--- src/rtl/cpu_ctrl_pkg.sv ---
// Shared definitions for the hardwired control sequencer: state encoding,
// instruction fields, opcode/ALU code tables and DataPath bus bit indices.
package cpu_ctrl_pkg;

    localparam int unsigned WORD_W  = 32;
    localparam int unsigned ALU_W   = 16;
    localparam int unsigned REG_W   = 4;
    localparam int unsigned OP_W    = 5;
    localparam int unsigned STATE_W = 4;
    localparam int unsigned NUM_GPR = 16;

    localparam logic [ALU_W-1:0] ALU_INC_DEF  = 16'd16;
    localparam int unsigned      CSIGN_IX_DEF = 22;

    // Special (non-GPR) bit positions on the Rin/Rout buses
    localparam int unsigned BIT_Z   = 19;
    localparam int unsigned BIT_PC  = 20;
    localparam int unsigned BIT_MDR = 21;

    typedef enum logic [STATE_W-1:0] {
        S_IDLE = 4'd0,
        S_T0   = 4'd1,
        S_T1   = 4'd2,
        S_T1W  = 4'd3,
        S_T2   = 4'd4,
        S_T3   = 4'd5,
        S_T4   = 4'd6,
        S_T5   = 4'd7,
        S_HALT = 4'd8
    } state_t;

    typedef enum logic [2:0] {
        IC_RTYPE,
        IC_ITYPE,
        IC_NOP,
        IC_HALT,
        IC_ILLEGAL
    } iclass_t;

    // C = {rc, rest}; only its sign-extended form is consumed, inside DataPath
    typedef struct packed {
        logic [OP_W-1:0]  op;
        logic [REG_W-1:0] ra;
        logic [REG_W-1:0] rb;
        logic [REG_W-1:0] rc;
        logic [14:0]      rest;
    } instr_t;

    localparam logic [OP_W-1:0] OP_ROL  = 5'd8;
    localparam logic [OP_W-1:0] OP_ADDI = 5'd9;
    localparam logic [OP_W-1:0] OP_ANDI = 5'd10;
    localparam logic [OP_W-1:0] OP_ORI  = 5'd11;
    localparam logic [OP_W-1:0] OP_NOP  = 5'd14;
    localparam logic [OP_W-1:0] OP_HALT = 5'd15;

    localparam logic [ALU_W-1:0] ALU_ADD = 16'd0;
    localparam logic [ALU_W-1:0] ALU_AND = 16'd2;
    localparam logic [ALU_W-1:0] ALU_OR  = 16'd3;

    function automatic iclass_t classify(input logic [OP_W-1:0] op);
        if (op <= OP_ROL)                     return IC_RTYPE;
        else if (op >= OP_ADDI && op <= OP_ORI) return IC_ITYPE;
        else if (op == OP_NOP)                return IC_NOP;
        else if (op == OP_HALT)               return IC_HALT;
        else                                  return IC_ILLEGAL;
    endfunction

    // R-type ops drive their own opcode; immediates map onto the base ALU op
    function automatic logic [ALU_W-1:0] alu_code(input logic [OP_W-1:0] op);
        case (op)
            OP_ADDI: return ALU_ADD;
            OP_ANDI: return ALU_AND;
            OP_ORI:  return ALU_OR;
            default: return ALU_W'(op);
        endcase
    endfunction

    function automatic logic [WORD_W-1:0] bit_mask(input int unsigned idx);
        return WORD_W'(1) << idx;
    endfunction

endpackage

--- src/rtl/reg_select_decoder.sv ---
// Register number to one-hot GPR select, forced to zero when not enabled.
module reg_select_decoder
    import cpu_ctrl_pkg::*;
(
    input  logic [REG_W-1:0]   sel,
    input  logic               en,
    output logic [NUM_GPR-1:0] onehot_c
);

    always_comb begin
        onehot_c = '0;
        if (en) onehot_c[sel] = 1'b1;
    end

endmodule

--- src/rtl/control_sequencer.sv ---
// Hardwired fetch/execute control unit driving DataPath strobes; outputs are
// Moore-decoded from the current T-step and the IR fields.
module control_sequencer
    import cpu_ctrl_pkg::*;
#(
    parameter logic [ALU_W-1:0] ALU_INC  = ALU_INC_DEF,
    parameter int unsigned      CSIGN_IX = CSIGN_IX_DEF
) (
    input  logic                clock,
    input  logic                clear,
    input  logic                start,
    input  logic [WORD_W-1:0]   IR,
    input  logic                mem_ready,
    output logic [WORD_W-1:0]   Rin,
    output logic [WORD_W-1:0]   Rout,
    output logic                IRin,
    output logic                MARin,
    output logic                RYin,
    output logic                MDRread,
    output logic                RZout,
    output logic                RBin,
    output logic                PCjump,
    output logic [ALU_W-1:0]    ALUControl,
    output logic                halted,
    output logic                illegal,
    output logic [STATE_W-1:0]  state_o
);

    state_t             state;
    state_t             state_next;
    instr_t             instr;
    iclass_t            iclass;
    logic               alu_instr;
    logic [REG_W-1:0]   rout_sel;
    logic               rout_gpr_en;
    logic               rin_gpr_en;
    logic [NUM_GPR-1:0] rout_gpr;
    logic [NUM_GPR-1:0] rin_gpr;
    logic               unused_c;

    assign instr     = instr_t'(IR);
    assign iclass    = classify(instr.op);
    assign alu_instr = (iclass == IC_RTYPE) || (iclass == IC_ITYPE);
    assign unused_c  = ^instr.rest;

    // Source operand: Rb during T3, Rc during T4 (R-type only)
    assign rout_sel    = (state == S_T4) ? instr.rc : instr.rb;
    assign rout_gpr_en = ((state == S_T3) && alu_instr) ||
                         ((state == S_T4) && (iclass == IC_RTYPE));
    assign rin_gpr_en  = (state == S_T5);

    reg_select_decoder u_rout_dec (
        .sel      (rout_sel),
        .en       (rout_gpr_en),
        .onehot_c (rout_gpr)
    );

    reg_select_decoder u_rin_dec (
        .sel      (instr.ra),
        .en       (rin_gpr_en),
        .onehot_c (rin_gpr)
    );

    assign RZout   = 1'b0;
    assign RBin    = 1'b0;
    assign PCjump  = 1'b0;
    assign state_o = state;

    always_ff @(posedge clock) begin
        if (clear) state <= S_IDLE;
        else       state <= state_next;
    end

    always_comb begin
        state_next = state;
        Rin        = '0;
        Rout       = '0;
        IRin       = 1'b0;
        MARin      = 1'b0;
        RYin       = 1'b0;
        MDRread    = 1'b0;
        ALUControl = '0;
        halted     = 1'b0;
        illegal    = 1'b0;

        case (state)
            S_IDLE: begin
                if (start) state_next = S_T0;
            end
            S_T0: begin
                Rout       = bit_mask(BIT_PC);
                MARin      = 1'b1;
                Rin        = bit_mask(BIT_Z);
                ALUControl = ALU_INC;
                state_next = S_T1;
            end
            S_T1: begin
                Rout       = bit_mask(BIT_Z);
                Rin        = bit_mask(BIT_PC) | bit_mask(BIT_MDR);
                MDRread    = 1'b1;
                state_next = mem_ready ? S_T2 : S_T1W;
            end
            // Stall: keep the read alive but never reload PC a second time
            S_T1W: begin
                Rin     = bit_mask(BIT_MDR);
                MDRread = 1'b1;
                if (mem_ready) state_next = S_T2;
            end
            S_T2: begin
                Rout       = bit_mask(BIT_MDR);
                IRin       = 1'b1;
                state_next = S_T3;
            end
            S_T3: begin
                case (iclass)
                    IC_RTYPE, IC_ITYPE: begin
                        Rout       = WORD_W'(rout_gpr);
                        RYin       = 1'b1;
                        state_next = S_T4;
                    end
                    IC_NOP:  state_next = S_T0;
                    IC_HALT: state_next = S_HALT;
                    default: begin
                        illegal    = 1'b1;
                        state_next = S_T0;
                    end
                endcase
            end
            S_T4: begin
                Rin        = bit_mask(BIT_Z);
                ALUControl = alu_code(instr.op);
                if (iclass == IC_ITYPE) Rout = bit_mask(CSIGN_IX);
                else                    Rout = WORD_W'(rout_gpr);
                state_next = S_T5;
            end
            S_T5: begin
                Rout       = bit_mask(BIT_Z);
                Rin        = WORD_W'(rin_gpr);
                state_next = S_T0;
            end
            S_HALT: begin
                halted = 1'b1;
            end
            default: begin
                state_next = S_IDLE;
            end
        endcase
    end

endmodule

--- config.mk ---
export PLATFORM = ihp-sg13g2
export DESIGN_NAME = control_sequencer
export DESIGN_NICKNAME = d
export VERILOG_FILES = /design/src/rtl/cpu_ctrl_pkg.sv /design/src/rtl/reg_select_decoder.sv /design/src/rtl/control_sequencer.sv
export SDC_FILE = /design/constraint.sdc
export NUM_CORES = 1
export LEC_CHECK = 0
export BUFFER_PORTS_ARGS = -buffer_cell sg13g2_buf_1
export CAP_MARGIN = 20
export CORE_MARGIN = 30
export CORE_UTILIZATION = 25
export DETAILED_ROUTE_END_ITERATION = 6
export GPL_TIMING_DRIVEN = 0
export SLEW_MARGIN = 25
export SYNTH_ARGS = -nofsm -noshare
export SYNTH_HDL_FRONTEND = slang
export SYNTH_SLANG_ARGS = --single-unit
--- constraint.sdc ---
create_clock -name clock -period 1.9 [get_ports clock]
set_input_delay 0.19 -clock clock [delete_from_list [all_inputs] [get_ports clock]]
set_output_delay 0.19 -clock clock [all_outputs]
set_load 0.05 [all_outputs]
### After elaboration in Yosys (flattened, before gate mapping)

Index checks and enable logic that the tools add are counted.

* register bits after elaboration: 4
* bits of input ports: 36
* output and inout bits: 93

* magnitude comparators: 7
* equal/unequal tests: 18
* multiplexer cells: 29
* bitwise gates (word level): 1
* reduce and logical (&&, ||, !) cells: 15

Operators with widths (number)
* $pmux 23 s5: 1
* $pmux 22 s4: 1
* $pmux 4 s9: 1
* $mux 16: 2
* $eq 5x4->1 const B: 5
* $mux 23: 1
* $eq 4x3->1 const B: 4
* $mux 3: 5
* $pmux 5 s3: 1
* $mux 4: 3
* $le 5x4->1 const B: 2
* $lt 4x5->1 const B: 2
* $mux 1: 10
* $pmux 5 s2: 1
* $demux 1 s4: 2
* $eq 4x2->1 const B: 2
* $ge 4x1->1 const B: 2
* $pmux 4 s2: 1
* $reduce_or 2->1: 4
* $eq 3x2->1 const B: 2
* $ge 5x4->1 const B: 1
* $logic_and 1x1->1: 5
* $eq 4x1->1 const B: 1
* $eq 4x4->1 const B: 1
* other kinds (8): 10

### Logic depth before layout (Yosys ltp)

Gate-level depths: netlist of run 1.

* depth in word-level cells: 12
* mapped depth: 7
* depth with buffers taken out: 4

### Cells and area by module

A second synthesis of run 1 with hierarchy kept.

* cell total of the unflattened synthesis: 205
* area, all modules: 2095.6 um^2

By module, submodules not included
* control_sequencer: times used 1, cells each 159, area each 1674.7 um^2, sequential area each 196.0 um^2
* reg_select_decoder (u_rout_dec): times used 1, cells each 23, area each 214.1 um^2, sequential area each 0.0 um^2
* reg_select_decoder (u_rin_dec): times used 1, cells each 23, area each 206.8 um^2, sequential area each 0.0 um^2

### Least setup slack after synthesis of run 1

No wires, ideal clock.

* path kind: flip-flop to output port
* start point: register state[1], in the netlist state_o[1]
* end point: output port ALUControl[4]
* data arrival time: 1.471 ns
* path slack: 0.239 ns
* cell stages (with the launch flop): 5
* cells stage by stage: dfrbpq_1 -> buf_8 -> nand2b_2 -> nor3_1 -> a21o_1

* longest elaborated chain between the ends: 2
* elaborated cells on any way between the ends: 3
* those cells by class: 2 x eq/ne; 1 x mux

Ends and longest elaborated chain
* start: declaration: line control_sequencer.sv:29 `state_t state;`
* start signal: assignment: line control_sequencer.sv:71 `else state <= state_next;`
* $eq 4x3->1 or $eq 4x1->1 (tied branches): line control_sequencer.sv:86 `case (state)`
* $pmux 5 s2 (*): line control_sequencer.sv:86
* end: declaration: line control_sequencer.sv:23 `output logic [ALU_W-1:0] ALUControl,`

Every way passes the cells marked *; elsewhere a longest branch is shown, timed or not.

### Final worst setup path of run 1

* start point: register state[1], in the netlist state_o[1]
* end point: output port Rout[3]

* longest elaborated chain between the ends: 9
* elaborated cells on any way between the ends: 20
* those cells by class: 2 x order compare; 6 x eq/ne; 7 x mux; 5 x reduce/logical

Ends and longest elaborated chain
* $eq 4x3->1: line control_sequencer.sv:47, control_sequencer.sv:49, control_sequencer.sv:86
* $mux 4: line control_sequencer.sv:47 `assign rout_sel = (state == S_T4) ? instr.rc : instr.rb;`
* $lt 4x5->1 (not written as such) or $ge 4x1->1 (tied branches): line reg_select_decoder.sv:12 `if (en) onehot_c[sel] = 1'b1;`
* $logic_and 1x1->1 (not written as such): line reg_select_decoder.sv:12
* $mux 1 (not written as such): line reg_select_decoder.sv:12
* $demux 1 s4: line reg_select_decoder.sv:12
* $mux 16: line reg_select_decoder.sv:12
* $mux 16 or $mux 23 (tied branches): line control_sequencer.sv:115, control_sequencer.sv:132
* $pmux 23 s5 (*): line control_sequencer.sv:86
* end: declaration: line control_sequencer.sv:15 `output logic [WORD_W-1:0] Rout,`

Marked as above.

==> results of run 1 <==
-- logic make-up (layout without fill, tap and decap cells) --
family / after synthesis / after routing / share of synthesized area (%)
AO/OA/AOI/OAI: 29 / 29 / 15.58
flip-flops: 4 / 4 / 9.731
other: 2 / 43 / 0.7208
XOR/XNOR: 1 / 1 / 0.7208
multiplexers: 1 / 1 / 0.9010
AND/OR/NAND/NOR: 95 / 95 / 45.68
buffers and inverters: 60 / 153 / 26.67
-- worst min path at each step --
stage	startpoint	endpoint	slack (ns)	cells past startpoint
finish	clear	state_o[2]$_SDFFE_PP0P_	0.23	2
global route	clear	state_o[1]$_SDFFE_PP0P_	0.24	2
CTS	clear	state_o[1]$_SDFFE_PP0P_	0.23	2
detailed placement	clear	state_o[0]$_SDFFE_PP0P_	0.38	2
global placement	clear	state_o[3]$_SDFFE_PP0P_	0.38	2
floorplan	clear	state_o[0]$_SDFFE_PP0P_	0.25	1
-- layout make-up --
class	count	area [sq um]	area share, %
multi-input combinational	126	1266	41.57
buffer	52	493.5	16.20
timing repair buffer	90	691.3	22.69
sequential	4	196.0	6.432
inverter	8	43.55	1.429
clock buffer	3	43.55	1.429
tie	43	312.1	10.24
-- repair_timing --
item / in CTS / in global routing
endpoints found under the setup margin: 8 / 11
gates resized for setup: 8 / 6
pin swaps: 0 / 1
setup buffers: 0 / 8
-- per-layer routing --
layer	share of wire, %	wire [um]	GRT usage, %
Metal5	0	0	0
Metal4	0.68	55	0
Metal3	41	3309	6.862
Metal2	58	4696	12.49
-- cells in the final DEF (no fill, tap or decap), types with 2 or more instances in the layout --
cell      count
buf_8         3
and3_1       12
inv_1         8
and4_1        4
and2_1        9
nand3_1       3
buf_2         9
nor2b_2       2
nand4_1       3
a21oi_1       7
a21o_1        4
a22oi_1       5
nand2_1       8
or2_1         3
tiehi         4
tielo        39
nand2b_2      2
nor3_1        9
buf_4        10
a221oi_1      4
nor2_1       18
nand2b_1      7
o21ai_1       8
buf_1       122
nor2b_1      10
nand3b_1      2
dfrbpq_1      4
-- report_power, final --
group	total (mW)	switching, mW	internal (mW)
combinational	0.312	0.225	0.0868
sequential	0.129	0.00565	0.123
clock	0.0821	0.0246	0.0573
-- worst register-to-register path: stages (launching register included) --
cell	delay (ns)
dfrbpq_1	0.21
nand2b_2	0.14
buf_4	0.10
buf_1	0.15
nor2_1	0.14
nand3b_1	0.13
a221oi_1	0.17
==> impl_metrics.py, run 1 <==
metrics = {
    "outcome": {
        "status": "completed",
    },
    "logic_synthesis": {
        "synth.avg_cell_area_sq_um": 10.49,
        "yosys-top-cells-count": "buf_1 (44), nor2_1 (18), and3_1 (12)",
        "ys_seq_area_share_pct": 9.731,
        "syn_area_sq_mm": 0.002014,
        "synth_cells": 192,
        "yosys_register_bits": 4,
        "synthMostInstantiatedCell": "buf_1",
        "synth.largest_area_cell": "buf_1",
        "yosys_warnings": 1,
        "ys.flop_type": "dfrbpq_1",
        "synthTopCellsByArea": "buf_1 (16%), dfrbpq_1 (9.7%), and3_1 (7.6%)",
        "post_synth_num_cell_types": 33,
        "synth_top_area_share_pct": 15.86,
    },
    "timing": {
        "setup_violations": 0,
        "period_needed_ns": 1.792,
        "maxSlewViolCount": 0,
        "timing.hold.ws_ns": 0.2282,
        "finalSetupTns_ns": 0,
        "fin_crit_sh_pct": 94.33,
        "final-hold-violation-count": 0,
        "setup_ws_ns": 0.1078,
        "skew_ns": 0.0003624,
        "relSlewSlack_pct": 89.76,
        "drv_fanout": 0,
        "tightest_slew_ns": 0.2567,
        "fmax_ghz": 0.5580,
    },
    "route": {
        "first_pass_iters": 4,
        "vias": 1482,
        "drt.antenna.violating_nets": 0,
        "wirelength_um": 8061,
        "wl_per_cell_um": 24.73,
        "drc_errors": 0,
        "via_per_inst": 4.546,
        "drt-initial-drc-count": 74,
    },
    "floorplanning": {
        "die_area_sq_mm": 0.02243,
        "tap-cell-count": 0,
        "core_area_sq_mm": 0.007762,
        "die_w_um": 149.8,
        "rows": 23,
        "initial_core_util_pct": 25.95,
        "io_pins": 129,
        "die_h_um": 149.8,
    },
    "cts": {
        "cts.sinks": 4,
        "tritoncts": "done",
        "numCtsBuffers": 3,
        "cts_root_buffer": "buf_4",
        "cts_hold_repair.buffers": 0,
        "htree_levels": 1,
        "clkLatencyLatePin_ns": 0.16,
        "cts_max_path_buffers": 2,
        "clk_pin_slew_worst_paths_ns": 0.03,
    },
    "global_routing": {
        "grt_max_degree": 9,
        "overflow": 0,
        "grt_pass1_vias": 1444,
        "track_usage_pct": 4.676,
        "antenna_found_initial": 0,
        "grt_pass1_wl_um": 11060,
    },
    "layout": {
        "stdcell_count": 326,
        "nNetsFinal": 364,
        "diodes": 0,
        "drive_above_1_share_pct": 8.896,
        "utilization_pct": 39.25,
        "synthToLayoutAreaGrowth_pct": 51.26,
        "num-fill-cells": 550,
        "stdcell_area_sq_mm": 0.003046,
        "largest_reg_flops": 4,
    },
    "setup_path": {
        "cp_slowest_cell": "dfrbpq_1",
        "cp_top_family": "buffers and inverters",
        "reg2reg_to": "state_o[0]$_SDFFE_PP0P_",
        "criticalPathCategory": "reg -> out",
        "reg2reg_depth": 6,
        "required_ns": 1.71,
        "setup.worst_path.end": "Rout[3]",
        "critPathBufInv": 6,
        "cp-start-kind": "flop",
        "worst-r2r-setup-slack_ns": 0.71,
        "path_depth": 10,
        "critPathLaunch": "state_o[1]$_SDFFE_PP0P_",
        "cpPeakStageDelay_ns": 0.20,
        "arrival_ns": 1.60,
        "crit_path_cell_trace": "buf_8 > buf_1 > nand2b_2 > nand3b_1 > o21ai_1 > buf_4 > buf_8 > buf_1 > and3_1 > buf_2",
        "r2r-start": "state_o[3]$_SDFFE_PP0P_",
        "cp_max_fo": 8,
        "cp-end-kind": "output pin",
    },
    "placement": {
        "dpl_cell_area_sq_mm": 0.002907,
        "dp_hpwl_um": 7280,
        "place_inst": 315,
        "portBuffers": 74,
        "place_ws_ns": 0.1543,
        "gp_congestion": 0.5562,
    },
    "pwr": {
        "ir_drop_mv": 1.496,
        "p_per_area_mw_per_mm2": 171.6,
        "p_total_mw": 0.5229,
        "p_leak_nw": 299.8,
    },
    "job": {
        "cap_violations": 0,
    },
    "min_path": {
        "holdCritPathClass": "in -> reg",
    },
}
(Power assumes the default switching activity.)
==> inputs of run 2 (changes only) <==
--- a/config.mk
+++ b/config.mk
@@ -5,12 +5,15 @@
 export SDC_FILE = /design/constraint.sdc
 export NUM_CORES = 1
 export LEC_CHECK = 0
-export BUFFER_PORTS_ARGS = -buffer_cell sg13g2_buf_1
 export CAP_MARGIN = 20
+export CELL_PAD_IN_SITES_DETAIL_PLACEMENT = 0
+export CELL_PAD_IN_SITES_GLOBAL_PLACEMENT = 2
 export CORE_MARGIN = 30
 export CORE_UTILIZATION = 25
 export DETAILED_ROUTE_END_ITERATION = 6
+export DONT_BUFFER_PORTS = 1
 export GPL_TIMING_DRIVEN = 0
+export PLACE_DENSITY_LB_ADDON = 0.1
 export SLEW_MARGIN = 25
 export SYNTH_ARGS = -nofsm -noshare
 export SYNTH_HDL_FRONTEND = slang
==> impl_metrics.py, run 2 (synthesized netlist as in run 1, its figures left out) <==
metrics = {
    "outcome": {
        "status": "completed",
    },
    "placement": {
        "dp_hpwl_um": 7109,
        "place_inst": 241,
        "gp_congestion": 0.5515,
        "portBuffers": 0,
    },
    "timing": {
        "relSlewSlack_pct": 71.65,
        "maxSlewViolCount": 0,
        "final-hold-violation-count": 0,
        "fmax_ghz": 0.5716,
        "fin_crit_sh_pct": 92.08,
        "setup_violations": 0,
        "rsz0062_at_grt": "no",
        "period_needed_ns": 1.750,
        "drv_fanout": 0,
        "tightest_slew_ns": 0.7109,
        "skew_ns": 0.00005355,
    },
    "cts": {
        "cts.sinks": 4,
        "tritoncts": "done",
        "cts_max_path_buffers": 2,
        "clkLatencyLatePin_ns": 0.15,
        "numCtsBuffers": 3,
        "cts_root_buffer": "buf_4",
        "clk_pin_slew_worst_paths_ns": 0.03,
        "htree_levels": 1,
    },
    "route": {
        "drc_errors": 0,
        "first_pass_iters": 4,
        "via_per_inst": 4.866,
        "drt.antenna.violating_nets": 0,
        "wl_per_cell_um": 31.41,
        "drt-initial-drc-count": 72,
        "vias": 1202,
        "wirelength_um": 7758,
    },
    "setup_path": {
        "cp_max_fo": 8,
        "cp-start-kind": "flop",
        "cp-end-kind": "output pin",
        "critPathBufInv": 3,
        "required_ns": 1.71,
        "crit_path_cell_trace": "buf_16 > buf_2 > nor2b_2 > buf_4 > nand4_1 > nand2b_1 > nor2_1",
        "cp_slowest_cell": "nor2_1",
        "arrival_ns": 1.56,
        "cp_top_family": "simple AND/OR/NAND/NOR gates",
        "criticalPathCategory": "reg -> out",
        "cpPeakStageDelay_ns": 0.43,
    },
    "layout": {
        "layout.area.seq_sq_um": 203.2,
        "diodes": 0,
        "num-fill-cells": 576,
        "layout_commonest_cell": "buf_1",
        "largest_reg_flops": 4,
        "final_cell_mix": "buf_1 (47), tielo (39), nor2_1 (18)",
        "drive_above_1_share_pct": 17.00,
        "synthToLayoutAreaGrowth_pct": 23.60,
        "nNetsFinal": 285,
        "stdcell_count": 247,
        "multi_input_area_sq_mm": 0.001294,
    },
    "floorplanning": {
        "die_area_sq_mm": 0.02243,
        "die_h_um": 149.8,
        "rows": 23,
        "die_w_um": 149.8,
        "tap-cell-count": 0,
        "core_area_sq_mm": 0.007762,
        "initial_core_util_pct": 25.95,
        "io_pins": 129,
    },
    "pwr": {
        "switching_share_pct": 48.30,
        "clkPwrFrac_pct": 16.4,
        "internal_power_mw": 0.2522,
        "power.share.sequential_pct": 29.4,
        "p_total_mw": 0.4884,
        "combPwrFrac_pct": 54.3,
        "ir_drop_mv": 2.602,
        "switchingPower_mw": 0.2359,
        "p_leak_nw": 331.6,
        "p_per_area_mw_per_mm2": 196.2,
    },
    "global_routing": {
        "grt_max_degree": 9,
        "overflow": 0,
        "grtUsagemetal4_pct": 0,
        "antenna_found_initial": 0,
        "grt_pass1_wl_um": 10630,
        "grt_pass1_vias": 1302,
        "track_usage_pct": 4.541,
        "metal3_usage_pct": 7.340,
        "use_metal2_pct": 11.26,
        "grt.busiest_layer": "Metal2",
    },
    "min_path": {
        "holdCritPathClass": "in -> reg",
    },
    "job": {
        "cap_violations": 0,
    },
}
## run 2: cell types whose count changed in the layout (fill, tap and decap cells not counted), sizes merged
cell	before	now
buf	145	66
## run 2: what timing repair did
| item | 4_1_cts | 5_1_grt |
|---|---|---|
| resized for setup | 14 | 9 |
| endpoints found under the setup margin | 27 | 25 |
| pin swaps | 0 | 3 |
| setup buffers | 2 | 1 |
| hold buffers | 0 | 0 |
## run 2: worst reg2reg max path, stage delays in order, from the launching register on
cell and delay (ns):
dfrbpq_2 0.26, buf_1 0.12, buf_1 0.16, nor3_1 0.16, and2_1 0.30, a21oi_1 0.08, nor2_1 0.07
## run 2: path summary, 6_finish.rpt
check / startpoint / endpoint / slack, ns / cells after the start
worst max-delay path: state_o[3]$_SDFFE_PP0P_ / Rin[7] / 0.15 / 7
worst min-delay path: clear / state_o[0]$_SDFFE_PP0P_ / 0.09 / 1
worst max register to register: state_o[2]$_SDFFE_PP0P_ / state_o[3]$_SDFFE_PP0P_ / 0.63 / 6
worst min register to register: state_o[3]$_SDFFE_PP0P_ / state_o[2]$_SDFFE_PP0P_ / 0.46 / 2
## run 2: layout make-up
type / instances / share of cell area (%)
Timing Repair Buffer: 11 / 4.009
Multi-Input combinational cell: 126 / 51.97
Clock buffer: 3 / 1.749
Tie cell: 43 / 12.54
Inverter: 8 / 1.749
Buffer: 52 / 19.83
Sequential cell: 4 / 8.163
## run 2: layer usage
layer	wire [um]	up-vias
Metal5	0	-
Metal4	6	0
Metal3	3476	4
Metal2	4275	522
Metal1	-	676
## run 2: power by group through the flow
stage | clock network, mW | registers, mW | logic [mW]
after detailed placement | 0 | 0.143 | 0.255
final | 0.0799 | 0.143 | 0.265
after global routing | 0.0851 | 0.145 | 0.289
after global placement | 0 | 0.143 | 0.251
after floorplan | 0 | 0.140 | 0.225
after CTS | 0.0805 | 0.144 | 0.259
## run 2: through the flow
| stage | hold WS (ns) | cell area, sq um | util, % | setup WS, ns | setup TNS [ns] |
|---|---|---|---|---|---|
| after global placement | 0.2514 | 2312 | 29.78 | 0.01872 | 0 |
| after global routing | 0.08488 | 2489 | 32.07 | 0.01442 | 0 |
| after detailed placement | 0.2509 | 2370 | 30.53 | -0.1385 | -0.3774 |
| after CTS | 0.08977 | 2466 | 31.77 | 0.006713 | 0 |
| final | 0.08942 | 2489 | 32.07 | 0.1504 | 0 |
| after floorplan | 0.2458 | 2312 | - | 0.2390 | 0 |
==> inputs of run 3 (changes only) <==
--- a/config.mk
+++ b/config.mk
@@ -8,6 +8,7 @@
 export CAP_MARGIN = 20
 export CELL_PAD_IN_SITES_DETAIL_PLACEMENT = 0
 export CELL_PAD_IN_SITES_GLOBAL_PLACEMENT = 2
+export CORE_ASPECT_RATIO = 1.75
 export CORE_MARGIN = 30
 export CORE_UTILIZATION = 25
 export DETAILED_ROUTE_END_ITERATION = 6
@@ -18,3 +19,4 @@
 export SYNTH_ARGS = -nofsm -noshare
 export SYNTH_HDL_FRONTEND = slang
 export SYNTH_SLANG_ARGS = --single-unit
+export TNS_END_PERCENT = 100
==> impl_metrics.py, run 3 (synthesized netlist as in run 1, its figures left out) <==
metrics = {
    "route": {
        "drt.antenna.violating_nets": 0,
        "drt-initial-drc-count": 44,
        "wl_per_cell_um": 32.81,
        "via_per_inst": 4.977,
        "first_pass_iters": 4,
        "wirelength_um": 8399,
        "vias": 1274,
        "drc_errors": 0,
    },
    "global_routing": {
        "grt_pass1_vias": 1251,
        "track_usage_pct": 4.770,
        "antenna_found_initial": 0,
        "grt_max_degree": 9,
        "overflow": 0,
        "grt_pass1_wl_um": 11040,
    },
    "setup_path": {
        "required_ns": 1.71,
        "arrival_ns": 1.64,
        "critPathLaunch": "state_o[2]$_SDFFE_PP0P_",
        "reg2reg_to": "state_o[0]$_SDFFE_PP0P_",
        "cp-start-kind": "flop",
        "reg2reg_depth": 6,
        "setup.worst_path.end": "Rin[8]",
        "r2r-start": "state_o[2]$_SDFFE_PP0P_",
        "cp-end-kind": "output pin",
        "worst-r2r-setup-slack_ns": 0.58,
        "criticalPathCategory": "reg -> out",
        "cp_max_fo": 8,
    },
    "timing": {
        "setup_ws_ns": 0.06549,
        "fmax_ghz": 0.5451,
        "period_needed_ns": 1.835,
        "fin_crit_sh_pct": 96.55,
        "rsz0062_at_grt": "yes",
        "skew_ns": 0.002623,
        "setup_violations": 0,
        "relSlewSlack_pct": 71.77,
        "tightest_slew_ns": 0.7079,
        "drv_fanout": 0,
        "final-hold-violation-count": 0,
        "maxSlewViolCount": 0,
    },
    "placement": {
        "portBuffers": 0,
        "dp_hpwl_um": 7603,
        "dpl_cell_area_sq_mm": 0.002370,
        "gp_congestion": 0.5531,
        "place_ws_ns": -0.1197,
        "place_inst": 241,
    },
    "cts": {
        "htree_levels": 1,
        "tritoncts": "done",
        "cts.sinks": 4,
        "clkLatencyLatePin_ns": 0.16,
        "clk_pin_slew_worst_paths_ns": 0.03,
        "cts_root_buffer": "buf_4",
        "cts_hold_repair.buffers": 0,
        "numCtsBuffers": 3,
        "cts_max_path_buffers": 2,
    },
    "layout": {
        "synthToLayoutAreaGrowth_pct": 27.39,
        "layout_commonest_cell": "buf_1",
        "drive_above_1_share_pct": 17.58,
        "nNetsFinal": 294,
        "stdcell_area_sq_mm": 0.002566,
        "diodes": 0,
        "utilization_pct": 32.58,
        "largest_reg_flops": 4,
        "final_cell_mix": "buf_1 (55), tielo (39), nor2_1 (18)",
        "stdcell_count": 256,
    },
    "job": {
        "cap_violations": 0,
    },
    "floorplanning": {
        "tap-cell-count": 0,
        "die_area_sq_mm": 0.02285,
        "die_h_um": 178.7,
        "initial_core_util_pct": 25.58,
        "die_w_um": 127.9,
        "io_pins": 129,
        "rows": 31,
        "core_area_sq_mm": 0.007875,
    },
    "pwr": {
        "switchingPower_mw": 0.2439,
        "p_leak_nw": 336.4,
        "combPwrFrac_pct": 55.0,
        "internal_power_mw": 0.2565,
        "power.share.sequential_pct": 28.7,
        "p_per_area_mw_per_mm2": 195.2,
        "ir_drop_mv": 3.239,
        "switching_share_pct": 48.70,
        "clkPwrFrac_pct": 16.3,
    },
    "min_path": {
        "holdCritPathClass": "in -> reg",
    },
    "outcome": {
        "status": "completed",
    },
}
==> run 3: cell types whose count changed in the layout (fill, tap and decap cells not counted) <==
cell	change
dfrbpq_1	+1
nor2b_2	+3
nor2b_1	-3
dfrbpq_2	-1
buf_1	+8
buf_2	+1
==> run 3: worst min path at each step <==
| stage | cells after the start | from | slack, ns | endpoint |
|---|---|---|---|---|
| final | 1 | clear | 0.09 | state_o[2]$_SDFFE_PP0P_ |
| after global routing | 1 | clear | 0.08 | state_o[2]$_SDFFE_PP0P_ |
| after CTS | 1 | clear | 0.09 | state_o[2]$_SDFFE_PP0P_ |
| after detailed placement | 1 | clear | 0.25 | state_o[2]$_SDFFE_PP0P_ |
| after global placement | 1 | clear | 0.25 | state_o[3]$_SDFFE_PP0P_ |
| after floorplan | 1 | clear | 0.25 | state_o[0]$_SDFFE_PP0P_ |
==> run 3: power groups by stage <==
stage	clock network [mW]	logic [mW]	registers (mW)
after floorplan	0	0.225	0.140
after global placement	0	0.251	0.143
after detailed placement	0	0.256	0.143
after CTS	0.0816	0.261	0.144
after global routing	0.0870	0.297	0.145
final	0.0818	0.275	0.144
==> run 3: final cells by class <==
cell class              instances  area (sq um)
fillers                       572          5309
repair buffers                 20         166.9
flip-flops and latches          4         201.4
clock buffers                   3         43.55
inverters                       8         43.55
multi-input cells             126          1305
tie cells                      43         312.1
plain buffers                  52         493.5
==> run 3: metrics by stage <==
stage	TNS [ns]	hold WS [ns]	power, mW
floorplan	0	0.2458	0.3656
global placement	0	0.2506	0.3940
detailed placement	-0.3975	0.2532	0.3989
CTS	0	0.08924	0.4867
global route	-0.1999	0.08320	0.5285
finish	0	0.08783	0.5007
==> run 3: layer usage <==
metal   vias up  routed length (um)  GRT usage (%)
Metal2      547                4618          12.52
Metal3       30                3626          7.154
Metal1      697                   -              -
Metal4        0                 153              0
Metal5        -                   0              0
==> run 3: repair_timing <==
action	4_1_cts	5_1_grt
setup buffers	3	9
hold endpoints to repair	0	0
pin swaps	2	5
resized for setup	17	8
endpoints found under the setup margin	30	31
==> run 3: worst max-delay path, stage by stage, from the launching register on <==
cell	delay [ns]
dfrbpq_1	0.37
nand2b_2	0.11
buf_4	0.11
buf_1	0.16
nor3_1	0.16
nand2_1	0.16
nor2b_1	0.41
